### config.mk
export PLATFORM = asap7
export DESIGN_NAME = cpc_fec_stream
export DESIGN_NICKNAME = d
export VERILOG_FILES = /design/src/rtl/cpc_fec_pkg.sv /design/src/rtl/cpc_fec_locator.sv /design/src/rtl/cpc_fec_stream.sv
export SDC_FILE = /design/constraint.sdc
export NUM_CORES = 1
export LEC_CHECK = 0
export BUFFER_PORTS_ARGS = -buffer_cell BUFx2_ASAP7_75t_R
export CORE_ASPECT_RATIO = 0.5
export CORE_MARGIN = 1
export CORE_UTILIZATION = 54
export CORNER = TC
export DETAILED_ROUTE_END_ITERATION = 12
export GPL_ROUTABILITY_DRIVEN = 1
export PLACE_DENSITY = 0.83
export SLEW_MARGIN = 5
export SYNTH_ARGS = -nofsm -noshare
export SYNTH_HDL_FRONTEND = slang
export SYNTH_SLANG_ARGS = --single-unit
### constraint.sdc
# times in ps, capacitances in fF
create_clock -name clk -period 420 [get_ports clk]
set_input_delay 42 -clock clk [delete_from_list [all_inputs] [get_ports clk]]
set_output_delay 42 -clock clk [all_outputs]
set_load 2 [all_outputs]
### src/rtl/cpc_fec_pkg.sv
// Shared types for the streaming cross-parity FEC corrector.
// Index fields are sized for up to 64 rows or columns.
package cpc_fec_pkg;

    localparam int IDX_W = 6;
    localparam int VEC_W = 64;

    typedef enum logic [1:0] {
        COLLECT,
        DECIDE,
        DRAIN
    } state_e;

    typedef struct packed {
        logic             det;
        logic             corr;
        logic [IDX_W-1:0] row;
        logic [IDX_W-1:0] col;
    } status_t;

    typedef struct packed {
        logic             is_onehot;
        logic [IDX_W-1:0] index;
    } onehot_t;

    function automatic onehot_t onehot_idx(input logic [VEC_W-1:0] vec);
        onehot_t     res;
        int unsigned n;
        res = '0;
        n   = 0;
        for (int i = 0; i < VEC_W; i++) begin
            if (vec[i]) begin
                n++;
                res.index = IDX_W'(i);
            end
        end
        res.is_onehot = (n == 1);
        return res;
    endfunction

endpackage

### src/rtl/cpc_fec_locator.sv
// Combinational syndrome classifier: status plus data-bit flip enable.
// Shared with the legacy combinational corrector.
module cpc_fec_locator
    import cpc_fec_pkg::*;
#(
    parameter int WIDTH = 4,
    parameter int DEPTH = 4
) (
    input  logic [DEPTH-1:0] row_syn_i,
    input  logic [WIDTH-1:0] col_syn_i,
    input  logic             correct_en_i,
    output status_t          status_o,
    output logic             flip_o
);

    onehot_t r_oh;
    onehot_t c_oh;
    logic    r_zero;
    logic    c_zero;

    assign r_oh   = onehot_idx(VEC_W'(row_syn_i));
    assign c_oh   = onehot_idx(VEC_W'(col_syn_i));
    assign r_zero = (row_syn_i == '0);
    assign c_zero = (col_syn_i == '0);

    always_comb begin
        status_o = '0;
        flip_o   = 1'b0;
        if (!(r_zero && c_zero)) begin
            status_o.det = 1'b1;
            if (r_oh.is_onehot && c_oh.is_onehot) begin
                status_o.corr = correct_en_i;
                status_o.row  = r_oh.index;
                status_o.col  = c_oh.index;
                flip_o        = correct_en_i;
            end else if ((r_oh.is_onehot && c_zero) ||
                         (r_zero && c_oh.is_onehot)) begin
                // only a parity bit is wrong; the data is already good
                status_o.corr = correct_en_i;
            end
        end
    end

endmodule

### src/rtl/cpc_fec_stream.sv
// Streaming cross-parity corrector: collect a block, classify, replay
// the corrected rows with per-block status and saturating counters.
module cpc_fec_stream
    import cpc_fec_pkg::*;
#(
    parameter int WIDTH = 4,
    parameter int DEPTH = 4,
    parameter int CNT_W = 16
) (
    input  logic                     clk,
    input  logic                     rst_n,
    input  logic                     correct_en,
    input  logic                     in_valid,
    output logic                     in_ready,
    input  logic [WIDTH-1:0]         in_data,
    input  logic                     in_par,
    output logic                     out_valid,
    input  logic                     out_ready,
    output logic [WIDTH-1:0]         out_data,
    output logic                     out_last,
    output logic                     err_det,
    output logic                     err_corr,
    output logic [$clog2(DEPTH)-1:0] err_row,
    output logic [$clog2(WIDTH)-1:0] err_col,
    output logic                     complete,
    output logic [CNT_W-1:0]         corr_cnt,
    output logic [CNT_W-1:0]         uncorr_cnt
);

    localparam int RW = $clog2(DEPTH);
    localparam int CW = $clog2(WIDTH);
    localparam int BW = $clog2(DEPTH + 1);

    state_e           state_q;
    logic [BW-1:0]    beat_q;
    logic [RW-1:0]    idx_q;
    logic [WIDTH-1:0] buf_q [DEPTH];
    logic [DEPTH-1:0] row_syn_q;
    logic [WIDTH-1:0] col_syn_q;
    logic             ce_q;
    logic             det_q;
    logic             corr_q;
    logic [RW-1:0]    row_q;
    logic [CW-1:0]    col_q;
    logic             cmp_q;
    logic [CNT_W-1:0] cc_q;
    logic [CNT_W-1:0] cc_d;
    logic [CNT_W-1:0] uc_q;
    logic [CNT_W-1:0] uc_d;

    status_t loc_st;
    logic    loc_flip;
    logic    in_fire;
    logic    out_fire;
    logic    last_beat;
    logic    unused_st;

    cpc_fec_locator #(
        .WIDTH(WIDTH),
        .DEPTH(DEPTH)
    ) u_loc (
        .row_syn_i   (row_syn_q),
        .col_syn_i   (col_syn_q),
        .correct_en_i(ce_q),
        .status_o    (loc_st),
        .flip_o      (loc_flip)
    );

    assign unused_st = ^{loc_st.row, loc_st.col};

    assign in_ready  = (state_q == COLLECT);
    assign in_fire   = in_valid && in_ready;
    assign last_beat = (beat_q == BW'(DEPTH));
    assign out_valid = (state_q == DRAIN);
    assign out_fire  = out_valid && out_ready;
    assign out_data  = buf_q[idx_q];
    assign out_last  = out_valid && (idx_q == RW'(DEPTH - 1));

    always_comb begin
        cc_d = cc_q;
        uc_d = uc_q;
        if (loc_st.corr && (cc_q != '1)) cc_d = cc_q + 1'b1;
        if (loc_st.det && !loc_st.corr && (uc_q != '1)) uc_d = uc_q + 1'b1;
    end

    always_ff @(posedge clk or negedge rst_n) begin
        if (!rst_n) begin
            state_q   <= COLLECT;
            beat_q    <= '0;
            idx_q     <= '0;
            for (int i = 0; i < DEPTH; i++) buf_q[i] <= '0;
            row_syn_q <= '0;
            col_syn_q <= '0;
            ce_q      <= 1'b0;
            det_q     <= 1'b0;
            corr_q    <= 1'b0;
            row_q     <= '0;
            col_q     <= '0;
            cmp_q     <= 1'b0;
            cc_q      <= '0;
            uc_q      <= '0;
        end else begin
            cmp_q <= 1'b0;
            unique case (state_q)
                COLLECT: begin
                    if (in_fire) begin
                        col_syn_q <= col_syn_q ^ in_data;
                        if (last_beat) begin
                            state_q <= DECIDE;
                        end else begin
                            buf_q[beat_q[RW-1:0]]     <= in_data;
                            row_syn_q[beat_q[RW-1:0]] <= ^in_data ^ in_par;
                            beat_q                    <= beat_q + 1'b1;
                            if (beat_q == '0) ce_q <= correct_en;
                        end
                    end
                end
                DECIDE: begin
                    det_q  <= loc_st.det;
                    corr_q <= loc_st.corr;
                    row_q  <= loc_st.row[RW-1:0];
                    col_q  <= loc_st.col[CW-1:0];
                    if (loc_flip) begin
                        buf_q[loc_st.row[RW-1:0]][loc_st.col[CW-1:0]] <=
                            ~buf_q[loc_st.row[RW-1:0]][loc_st.col[CW-1:0]];
                    end
                    cc_q    <= cc_d;
                    uc_q    <= uc_d;
                    state_q <= DRAIN;
                end
                DRAIN: begin
                    if (out_fire) begin
                        if (out_last) begin
                            idx_q     <= '0;
                            beat_q    <= '0;
                            row_syn_q <= '0;
                            col_syn_q <= '0;
                            det_q     <= 1'b0;
                            corr_q    <= 1'b0;
                            row_q     <= '0;
                            col_q     <= '0;
                            cmp_q     <= 1'b1;
                            state_q   <= COLLECT;
                        end else begin
                            idx_q <= idx_q + 1'b1;
                        end
                    end
                end
                default: state_q <= COLLECT;
            endcase
        end
    end

    assign err_det    = det_q;
    assign err_corr   = corr_q;
    assign err_row    = row_q;
    assign err_col    = col_q;
    assign complete   = cmp_q;
    assign corr_cnt   = cc_q;
    assign uncorr_cnt = uc_q;

endmodule
== Yosys cells after proc, flatten, opt, wreduce, memory -nomap -nowiden ==
Cells that the tools add are included.
Storage, ports and cells
  output and inout bits: 46
  input port bits: 10
  bits in registers: 71
Cells by class
  order comparisons: 9
  bitwise logic cells: 7
  mux-type cells: 70
  equality and inequality tests: 14
  add/sub/neg operators: 10
  reduce and logical (&&, ||, !) cells: 33
Operators with widths (number)
  $mux W32: 6
  $add A32 B1 Y32 const B: 4
  $eq A32 B1 Y1 const B: 2
  $mux W16: 3
  $mux W4: 11
  $add A16 B1 Y16 const B: 2
  $bwmux W16: 2
  $ne A16 B16 Y1 const B: 2
  $pmux W16 S2: 1
  $mux W2: 9
  $bmux W4 S2: 2
  $demux W4 S2: 2
  $mux W1: 16
  $pmux W4 S2: 2
  $reduce_and A4 Y1: 4
  $logic_and A1 B1 Y1: 14
  $mux W14: 1
  $mux W3: 4
  $ge A3 B3 Y1 const B: 3
  $not A2 Y3: 3
  $logic_not A4 Y1: 2
  $mux W8: 1
  $ne A2 B1 Y1 const B: 4
  $pmux W2 S2: 2
  other kinds (28): 41

== Logic depth before layout (Yosys ltp) ==
Gate-level depths: netlist of run 1.
  depth in word-level cells: 23
  mapped depth: 11

== Modules after synthesis ==
From an unflattened synthesis of run 1, not the netlist that was laid out.
Unflattened totals
  cells, all modules: 500
  area total of the unflattened synthesis: 66.033 um^2
Modules (own cells, without submodules)
  cpc_fec_stream: cells an instance 463, area an instance 62.432 um^2, times used 1, seq. area each 26.915 um^2
  cpc_fec_locator: cells an instance 37, area an instance 3.601 um^2, times used 1, seq. area each 0.000 um^2

== Worst setup path before layout of run 1 ==
No wires, ideal clock.
  kind: register to register
  start point: register row_syn_q[1]
  end point: register cc_q[14], in the netlist corr_cnt[14]
  path slack: 22.7 ps
  arrival: 370.9 ps
  required time: 393.5 ps
  period minus slack after synthesis: 397.3 ps
  stages on the path, launching flop included: 10
  cells stage by stage: DFFASRHQNx1 INVx1 OR4x1 BUFx6f AO33x2 OR3x1 BUFx6f OR4x1 OR4x1 XNOR2x1
Between the ends
  longest elaborated chain between the ends: 13
RTL lines
  from (decl): line cpc_fec_stream.sv:38  | logic [DEPTH-1:0] row_syn_q;
  from (signal, indexed assignment): line cpc_fec_stream.sv:112  | row_syn_q[beat_q[RW-1:0]] <= ^in_data ^ in_par;
  $mux W32: line cpc_fec_pkg.sv:32  | if (vec[i]) begin
  $add A32 B1 Y32: line cpc_fec_pkg.sv:33  | n++;
  $mux W32: line cpc_fec_pkg.sv:32
  $add A32 B1 Y32: line cpc_fec_pkg.sv:33
  $mux W32: line cpc_fec_pkg.sv:32
  $eq A32 B1 Y1: line cpc_fec_pkg.sv:37  | res.is_onehot = (n == 1);
  $logic_and A1 B1 Y1: line cpc_fec_locator.sv:36  | end else if ((r_oh.is_onehot && c_zero) ||
  $logic_or A1 B1 Y1: line cpc_fec_locator.sv:36
  $mux W1: line cpc_fec_locator.sv:36
  $mux W1: line cpc_fec_locator.sv:31  | if (r_oh.is_onehot && c_oh.is_onehot) begin
  $mux W14 (*): line cpc_fec_locator.sv:29  | if (!(r_zero && c_zero)) begin
  $logic_and A1 B1 Y1 (*): line cpc_fec_stream.sv:82  | if (loc_st.corr && (cc_q != '1)) cc_d = cc_q + 1'b1;
  $reduce_and A2 Y1 (no line) (*)
  to (signal assigned): line cpc_fec_stream.sv:100  | cc_q <= '0;
  to (signal assigned): line cpc_fec_stream.sv:127  | cc_q <= cc_d;
  to (decl): line cpc_fec_stream.sv:46  | logic [CNT_W-1:0] cc_q;
Mark *: on every way between the ends. The rest lies on a longest branch, timed or not.
A chain may end at the register's enable or synchronous reset.

== Worst setup path after layout of run 1 ==
  start point: register row_syn_q[1]
  end point: register cc_q[7], in the netlist corr_cnt[7]
Same word-level chain as after synthesis.

==> run summary, run 1 <==
Global route overflow: 0
Die height: 9.99 µm
Synth Flop Type: DFFASRHQNx1
WHS: 5.54 ps
P&R area growth vs syn: 15.7%
Dpl cells: 695
Simple-gate portion of the synthesized area: 0.219
Setup slack after layout: 12.0 ps
DRC violations left: 0
Static leakage: 0.0596 µW
VDD IR max: 4.21 mV
Net Sw Frac: 0.455
Xor and xnor area share after synthesis: 0.0752
Post-Syn Instances: 514
Seq pwr share: 0.294
Max-slew violations: 0
Relative slew slack: 0.462
Final period utilization: 0.972
Die width: 18.0 µm
Pre-CTS WS: 13.1 ps
Adder-cell share of the synthesized area: 0
P_int: 567 µW
Register area share after synthesis: 0.390
Clk Tree Root Cell: BUFx4
Power Density: 13,000 nW/µm²
Worst setup EP type: flip-flop
Antenna viol nets, final: 0
Cts bufs inserted: 9
Port Buffers: 55
Critical R2R Launch: row_syn_q[1]$_DFFE_PN0P_
Netlist Area Pre-Place: 69.0 µm²
Commonest non-fill, non-tap cell in the layout: INVx1
DRT Pass-1 Iters: 4
Total Wirelength: 1490 µm
Worst slew pin tran: 172 ps
Share of flip-flops with an asynchronous set or reset: 1.00
Maximum capacitance violations: 0
Worst-path clk slew: 25 ps
Core Area: 125 µm²
Global-route wire length before repair: 2330 µm
Final std cells w/o fill: 713
H-tree depth: 3
Antenna Cells: 0
F_max: 2.45 GHz
Vias in the first global route: 4,756
R2R Setup Slk: 12 ps
Die area: 180 µm²
Per-cell routed wire length: 2.09 µm
Clk pwr share: 0.137
#FFs+latches synth: 71
Required @ worst endpoint: 468 ps
CP startpoint: row_syn_q[1]$_DFFE_PN0P_
Vias/cell: 7.55
Worst Hold Class: in -> async
Setup_tns: 0 ps
Setup Crit Path Kind: reg -> reg
Reg2reg path depth: 8
Share of layout cells above drive strength 1: 0.307
Site row count: 29
Outcome: finished clean
HPWL after DPL: 1130 µm
Nets: 660
Synth cell types: 37
Period minus WS final: 408 ps
Finished Core Util: 0.640
GRT Util Overall: 0.101
Compound-gate portion of the synthesized area: 0.227
Seq. cell area: 26.9 µm²
Final Skew: 4.72 ps
Sw Pwr: 473 µW
Global placer's final weighted congestion: 0.622
Commonest non-fill, non-tap cells in the layout: INVx1, DFFASRHQNx1, TIEHIx1, BUFx2, AO21x1
Crit Path Max Fanout: 8
Main combinational cell family by area after synthesis: compound AO/OA/AOI/OAI gates
CTS tree: done
# clock sinks: 71
IO Count: 56
Yosys warnings: 1
DRT iter0 DRCs: 192
Fillers: 689
Initial core utilization: 0.553
Clock tree buffer depth: 2
Syn_area_per_cell: 0.134 µm²
Largest net degree at the start of global routing: 39
DR vias: 5,384
RSZ-0062 raised after global routing: no
Multi-input gate area: 35.9 µm²
Post_cts resized: 0
Comb pwr share: 0.569
CP Launch Type: flip-flop
WP data arrival: 457 ps
Final setup violation count: 0
Final Hold Fails: 0
Latest clock arrival within the worst-skew pair: 65 ps
layout make-up:
| type | count | area share |
|---|---|---|
| clock buffers | 11 | 0.0166 |
| clock inverters | 5 | 0.00822 |
| inverters | 76 | 0.0425 |
| multi-input cells | 335 | 0.450 |
| flip-flops and latches | 71 | 0.337 |
| well taps | 58 | 0.0212 |
| tie cells | 71 | 0.0389 |
| repair buffers | 86 | 0.0855 |
power groups by stage:
stage          Combinational [µW]  Clock [µW]  Sequential (µW)
6_report                      592         143              305
5_1_grt                       613         152              309
4_1_cts                       578         144              308
3_5_place_dp                  576           0              313
3_3_place_gp                  571           0              311
2_1_floorplan                 504           0              281
path summary, 6_finish.rpt:
check / endpoint
hold reg to reg: uncorr_cnt[15]$_DFFE_PN0P_
max in group asynchronous: uncorr_cnt[12]$_DFFE_PN0P_
hold / removal: corr_cnt[1]$_DFFE_PN0P_
setup reg to reg: corr_cnt[7]$_DFFE_PN0P_
min in group clk: idx_q[0]$_DFFE_PN0P_
setup / recovery: corr_cnt[7]$_DFFE_PN0P_
registers in the layout (all words and copies together) (netlist names):
name        cells
uncorr_cnt     16
complete        1
err_corr        1
err_row         2
idx_q           2
state_q         2
err_det         1
row_syn_q       4
col_syn_q       4
beat_q          3
corr_cnt       16
ce_q            1
err_col         2
buf_q          16
worst max-delay path, cell delays in order, from the launching register on:
cell,delay [ps]
DFFASRHQNx1,80
INVx1,24
OR4x1,62
AO33x2,59
OR3x1,37
BUFx3,29
OR5x1,56
NOR2x1,16
XNOR2x2,25
per-stage QoR:
stage	cell area [µm²]	power [µW]
after floorplan	72.1	785
after global placement	77.6	882
after detailed placement	77.6	889
final	79.8	1040
after global routing	79.8	1070
after CTS	79.7	1030
cell families (layout without fill, tap and decap cells):
kind of cell           Yosys count  count (layout)
flip-flops                      71              71
AND/OR/NAND/NOR                163             163
AO/OA/AOI/OAI                  140             140
other                            1              71
buffers and inverters          107             178
XOR/XNOR                        32              32
cell usage after synthesis (2+ instances only):
library cell / n / area [µm²]
AOI221x1: 3 / 0.612
AOI21x1: 10 / 1.17
AND3x1: 14 / 1.22
XNOR2x2: 28 / 4.49
OR3x1: 34 / 2.97
OR5x1: 9 / 1.05
BUFx2: 22 / 1.60
AO32x1: 12 / 1.40
NOR2x1: 13 / 1.14
OAI21x1: 20 / 2.33
XNOR2x1: 4 / 0.700
OAI22x1: 2 / 0.292
AND4x1: 16 / 1.63
BUFx3: 3 / 0.262
AOI211x1: 2 / 0.350
OR4x1: 20 / 2.04
NAND2x1: 24 / 2.10
AND2x2: 22 / 1.92
OA211x2: 8 / 0.933
INVx1: 73 / 3.19
OR2x2: 9 / 0.787
AOI22x1: 4 / 0.583
AO22x1: 2 / 0.262
AO21x1: 47 / 4.11
AND5x1: 2 / 0.233
OA21x2: 24 / 2.45
DFFASRHQNx1: 71 / 26.9
INVx2: 2 / 0.117
BUFx6f: 5 / 0.729
AO211x2: 2 / 0.467
timing repair:
item	4_1_cts	5_1_grt
endpoints found under the hold margin	1	0
hold buffers	1	0
endpoints found under the setup margin	0	1
setup buffers	0	1
layer usage:
metal | GRT usage | vias to the layer above | wire [µm]
M1 | - | 1980 | -
M2 | 0.236 | 2912 | 528
M3 | 0.195 | 452 | 709
M4 | 0.0412 | 40 | 219
M5 | 0.0213 | 0 | 30
M6 | 0 | 0 | 0
M7 | 0 | - | 0
Note: power is estimated with default switching activity, not from simulation.
==> inputs of run 2 (changes only) <==
--- a/config.mk
+++ b/config.mk
@@ -5,11 +5,13 @@
 export SDC_FILE = /design/constraint.sdc
 export NUM_CORES = 1
 export LEC_CHECK = 0
+export ABC_CLOCK_PERIOD_IN_PS = 420
 export BUFFER_PORTS_ARGS = -buffer_cell BUFx2_ASAP7_75t_R
 export CORE_ASPECT_RATIO = 0.5
 export CORE_MARGIN = 1
 export CORE_UTILIZATION = 54
 export CORNER = TC
+export CTS_BUF_LIST = BUFx8_ASAP7_75t_R
 export DETAILED_ROUTE_END_ITERATION = 12
 export GPL_ROUTABILITY_DRIVEN = 1
 export PLACE_DENSITY = 0.83
==> run summary, run 2 (synthesis results as in run 1) <==
Worst min-delay path startpoint: correct_en
Nets: 659 (-0.15%)
Crit Path Max Fanout: 8 (unchanged)
F_max: 2.46 GHz (+0.36%)
Final instance area: 80.1 µm² (+0.37%)
Post-CTS Setup Repair Bufs: 0 (unchanged)
Pre-CTS WS: 13.1 ps (unchanged)
Power Density: 13,200 nW/µm² (+1.3%)
DRT iter0 DRCs: 170 (-11%)
VDD IR max: 3.71 mV (-12%)
Slowest stage cell, crit path: DFFASRHQNx1
Die height: 9.99 µm (unchanged)
Vias/cell: 7.45 (-1.4%)
DR vias: 5,301 (-1.5%)
Post_cts resized: 0 (unchanged)
Per-cell routed wire length: 2.06 µm (-1.1%)
Critical R2R Launch: row_syn_q[1]$_DFFE_PN0P_
H-tree depth: 3 (unchanged)
Latest clock arrival within the worst-skew pair: 55 ps (-11 ps)
Final period utilization: 0.968 (-0.00352)
Initial core utilization: 0.553 (unchanged)
Fillers: 679 (-1.5%)
Worst path bufs/invs: 2 (unchanged)
CTS tree: done
Worst setup EP type: flip-flop
CP Launch Type: flip-flop
Maximum capacitance violations: 0 (unchanged)
Clock tree buffer depth: 2 (unchanged)
Commonest non-fill, non-tap cells in the layout: INVx1, DFFASRHQNx1, TIEHIx1, BUFx2, AO21x1
CP startpoint: row_syn_q[1]$_DFFE_PN0P_
Worst Hold Class: in -> reg
Share of layout cells above drive strength 1: 0.306 (-0.00106)
Total Wirelength: 1470 µm (-1.2%)
WP data arrival: 444 ps (-13 ps)
Antenna viol nets, final: 0 (unchanged)
Antenna Cells: 0 (unchanged)
Largest net degree at the start of global routing: 39 (unchanged)
Setup_tns: 0 ps (unchanged)
Commonest non-fill, non-tap cell in the layout: INVx1
DRT Pass-1 Iters: 3 (-1)
Port Buffers: 55 (unchanged)
WHS: 9.99 ps (+4.44 ps)
HPWL after DPL: 1130 µm (unchanged)
Die width: 18.0 µm (unchanged)
Required @ worst endpoint: 457 ps (-11 ps)
Period minus WS final: 407 ps (-1.48 ps)
Site row count: 29 (unchanged)
Placed inst area: 77.6 µm² (unchanged)
Crit-path max cell delay: 78 ps (-3 ps)
IO Count: 56 (unchanged)
Static leakage: 0.0601 µW (+0.83%)
Worst path cell trace: INVx1 > OR4x1 > AO33x2 > OR3x1 > BUFx3 > OR5x1 > NOR2x1 > XNOR2x2
Cts bufs inserted: 9 (unchanged)
# clock sinks: 71 (unchanged)
Setup slack after layout: 13.4 ps (+1.48 ps)
Global placer's final weighted congestion: 0.622 (unchanged)
Crit path max-delay family: simple AND/OR/NAND/NOR gates
Global route overflow: 0 (unchanged)
Clk Tree Root Cell: BUFx8
Setup Crit Path Kind: reg -> reg
Core Area: 125 µm² (unchanged)
Final Hold Fails: 0 (unchanged)
Worst-path clk slew: 16 ps (-9 ps)
Vias in the first global route: 4,732 (-0.50%)
Die area: 180 µm² (unchanged)
GRT Util Overall: 0.101 (-0.000197)
DRC violations left: 0 (unchanged)
RSZ-0062 raised after global routing: no
Final setup violation count: 0 (unchanged)
Max-slew violations: 0 (unchanged)
Hold Buf Count CTS: 0 (-1)
Final Skew: 3.68 ps (-1.04 ps)
P&R area growth vs syn: 16.1%
Outcome: finished clean
Relative slew slack: 0.462 (about the same)
Global-route wire length before repair: 2320 µm (-0.69%)
Worst slew pin tran: 172 ps (+0.00833 ps)
[run 2: worst register-to-register path, stage by stage, from the launching register on]
cell and delay [ps]:
DFFASRHQNx1 78, INVx1 25, OR4x1 62, AO33x2 59
OR3x1 38, BUFx3 30, OR5x1 57, NOR2x1 16
XNOR2x2 25
[run 2: layer usage]
metal  vias up  wire, µm  global-route usage
M5           0        29              0.0220
M3         409       690               0.192
M4          36       225              0.0456
M1        1978         -                   -
M6           0         0                   0
M7           -         0                   0
M2        2878       524               0.235
[run 2: worst paths after layout]
path                                            end  cells after the start  slack, ps
min reg2reg                corr_cnt[15]$_DFFE_PN0P_                      1         60
max in group asynchronous  row_syn_q[1]$_DFFE_PN0P_                      2        299
max                         corr_cnt[7]$_DFFE_PN0P_                      8         13
min in group asynchronous      idx_q[1]$_DFFE_PN0P_                      1         19
min                                ce_q$_DFFE_PN0P_                      2         10
max reg2reg                 corr_cnt[7]$_DFFE_PN0P_                      8         13
[run 2: cell type report]
type / instances / area (µm²) / area share
clock buffer: 9 / 1.57 / 0.0197
inverter: 76 / 3.40 / 0.0424
tie: 71 / 3.11 / 0.0388
timing repair buffer: 85 / 6.75 / 0.0842
tap: 58 / 1.69 / 0.0211
multi-input combinational: 335 / 35.9 / 0.448
sequential: 71 / 26.9 / 0.336
clock inverter: 7 / 0.773 / 0.00964
[run 2: report_power, final]
part           switching (µW)  total (µW)  internal [µW]
Sequential               71.6         306            235
Clock                    81.1         161           79.9
Combinational             322         591            269
[run 2: metrics by stage]
stage | cells | util | power [µW]
floorplan | 584 | - | 785
global placement | 695 | 0.622 | 882
detailed placement | 695 | 0.622 | 889
CTS | 711 | 0.641 | 1050
global route | 712 | 0.642 | 1090
finish | 712 | 0.642 | 1060
==> inputs of run 3 (changes only) <==
--- a/config.mk
+++ b/config.mk
@@ -14,6 +14,7 @@
 export CTS_BUF_LIST = BUFx8_ASAP7_75t_R
 export DETAILED_ROUTE_END_ITERATION = 12
 export GPL_ROUTABILITY_DRIVEN = 1
+export HOLD_SLACK_MARGIN = 15.0
 export PLACE_DENSITY = 0.83
 export SLEW_MARGIN = 5
 export SYNTH_ARGS = -nofsm -noshare
==> run summary, run 3 (synthesis results as in run 1) <==
Net Sw Frac: 0.449 (+0.000482)
Antenna Cells: 0 (unchanged)
IO Count: 56 (unchanged)
Die height: 9.99 µm (unchanged)
Outcome: finished clean
VDD IR max: 3.72 mV (+0.19%)
Relative slew slack: 0.459 (-0.00303)
Global placer's final weighted congestion: 0.622 (unchanged)
F_max: 2.47 GHz (+0.23%)
Latest clock arrival within the worst-skew pair: 54 ps (about the same)
Comb pwr share: 0.559 (about the same)
Max-slew violations: 0 (unchanged)
Commonest non-fill, non-tap cell in the layout: INVx1
Die area: 180 µm² (unchanged)
Clk Tree Root Cell: BUFx8
Worst-path clk slew: 16 ps (about the same)
RSZ-0062 raised after global routing: no
WP data arrival: 443 ps (about the same)
Global-route wire length before repair: 2320 µm (about the same)
Initial core utilization: 0.553 (unchanged)
P_int: 584 µW (about the same)
Clk pwr share: 0.152 (about the same)
Share of layout cells above drive strength 1: 0.307 (+0.00106)
# clock sinks: 71 (unchanged)
Vias in the first global route: 4,735 (+0.063%)
Static leakage: 0.0602 µW (+0.11%)
Final period utilization: 0.966 (-0.00225)
Setup Crit Path Kind: reg -> reg
Fillers: 679 (unchanged)
Maximum capacitance violations: 0 (unchanged)
CP Launch Type: flip-flop
Core Area: 125 µm² (unchanged)
Final Skew: 3.61 ps (-0.0660 ps)
Period minus WS final: 406 ps (-0.946 ps)
H-tree depth: 3 (unchanged)
Clock tree buffer depth: 2 (unchanged)
Cts bufs inserted: 9 (unchanged)
Critical R2R Launch: row_syn_q[1]$_DFFE_PN0P_
Worst Hold Class: in -> async
CTS tree: done
GRT Util Overall: 0.101 (unchanged)
Vias/cell: 7.62 (+2.3%)
Site row count: 29 (unchanged)
CP startpoint: row_syn_q[1]$_DFFE_PN0P_
DRC violations left: 0 (unchanged)
HPWL after DPL: 1130 µm (unchanged)
Die width: 18.0 µm (unchanged)
Final setup violation count: 0 (unchanged)
P&R area growth vs syn: 16.3% (about the same)
Antenna viol nets, final: 0 (unchanged)
Global route overflow: 0 (unchanged)
Crit Path Max Fanout: 8 (unchanged)
Commonest non-fill, non-tap cells in the layout: INVx1, DFFASRHQNx1, TIEHIx1, BUFx2, AO21x1
Final Hold Fails: 0 (unchanged)
Per-cell routed wire length: 2.07 µm (+0.13%)
Seq pwr share: 0.289 (about the same)
DRT Pass-1 Iters: 4 (+1)
DRT iter0 DRCs: 193 (+14%)
Port Buffers: 55 (unchanged)
DR vias: 5,430 (+2.4%)
Power Density: 13,200 nW/µm² (about the same)
Nets: 660 (+0.15%)
Worst slew pin tran: 173 ps (+0.970 ps)
Sw Pwr: 475 µW (+0.22%)
WHS: 18.9 ps (+8.96 ps)
Setup_tns: 0 ps (unchanged)
Total Wirelength: 1470 µm (+0.27%)
Required @ worst endpoint: 457 ps (about the same)
Worst setup EP type: flip-flop
Largest net degree at the start of global routing: 39 (unchanged)
[run 3: layout make-up]
type / instances / area [µm²] / share of cell area
tie cells: 71 / 3.11 / 0.0387
repair buffers: 86 / 6.82 / 0.0851
inverters: 76 / 3.40 / 0.0424
clock buffers: 9 / 1.57 / 0.0196
flip-flops and latches: 71 / 26.9 / 0.336
multi-input cells: 335 / 35.9 / 0.448
clock inverters: 7 / 0.773 / 0.00963
well taps: 58 / 1.69 / 0.0211
[run 3: metal layers]
layer | vias up | global-route usage | wire length, µm
M1 | 1980 | - | -
M6 | 0 | 0 | 0
M2 | 2955 | 0.235 | 515
M3 | 448 | 0.192 | 692
M4 | 47 | 0.0456 | 234
M7 | - | 0 | 0
M5 | 0 | 0.0220 | 30
[run 3: critical path: stages (launching register included)]
cell and delay, ps:
DFFASRHQNx1 78, INVx1 24, OR4x1 62, AO33x2 59, OR3x1 37, BUFx3 29, OR5x1 56, NOR2x1 16
XNOR2x2 25
[run 3: repair_timing]
action                                 in CTS  in global routing
resized for setup                           0                  0
setup buffers                               0                  1
endpoints found under the hold margin       1                  0
setup endpoints to repair                   0                  1
hold buffers                                1                  0
[run 3: worst paths after layout]
check	to	slack, ps	depth (start not counted)
setup / recovery	corr_cnt[7]$_DFFE_PN0P_	14	8
hold / removal	idx_q[1]$_DFFE_PN0P_	19	1
setup reg to reg	corr_cnt[7]$_DFFE_PN0P_	14	8
hold reg to reg	corr_cnt[15]$_DFFE_PN0P_	60	1
max in group asynchronous	row_syn_q[1]$_DFFE_PN0P_	297	2
min in group clk	idx_q[0]$_DFFE_PN0P_	25	3
[run 3: through the flow]
stage	cell area [µm²]	total power (µW)	utilization	worst slack, ps	instances
3_5_place_dp	77.6	889	0.622	13.1	695
3_3_place_gp	77.6	882	0.622	19.3	695
5_1_grt	80.2	1090	0.643	4.14	713
4_1_cts	80.1	1050	0.642	9.03	712
2_1_floorplan	72.1	785	-	22.7	584
6_report	80.2	1060	0.643	14.4	713
[run 3: power groups by stage]
stage	Sequential [µW]	Clock (µW)	Combinational, µW
after floorplan	281	0	504
after CTS	309	163	577
after detailed placement	313	0	576
final	306	161	592
after global placement	311	0	571
after global routing	310	170	612
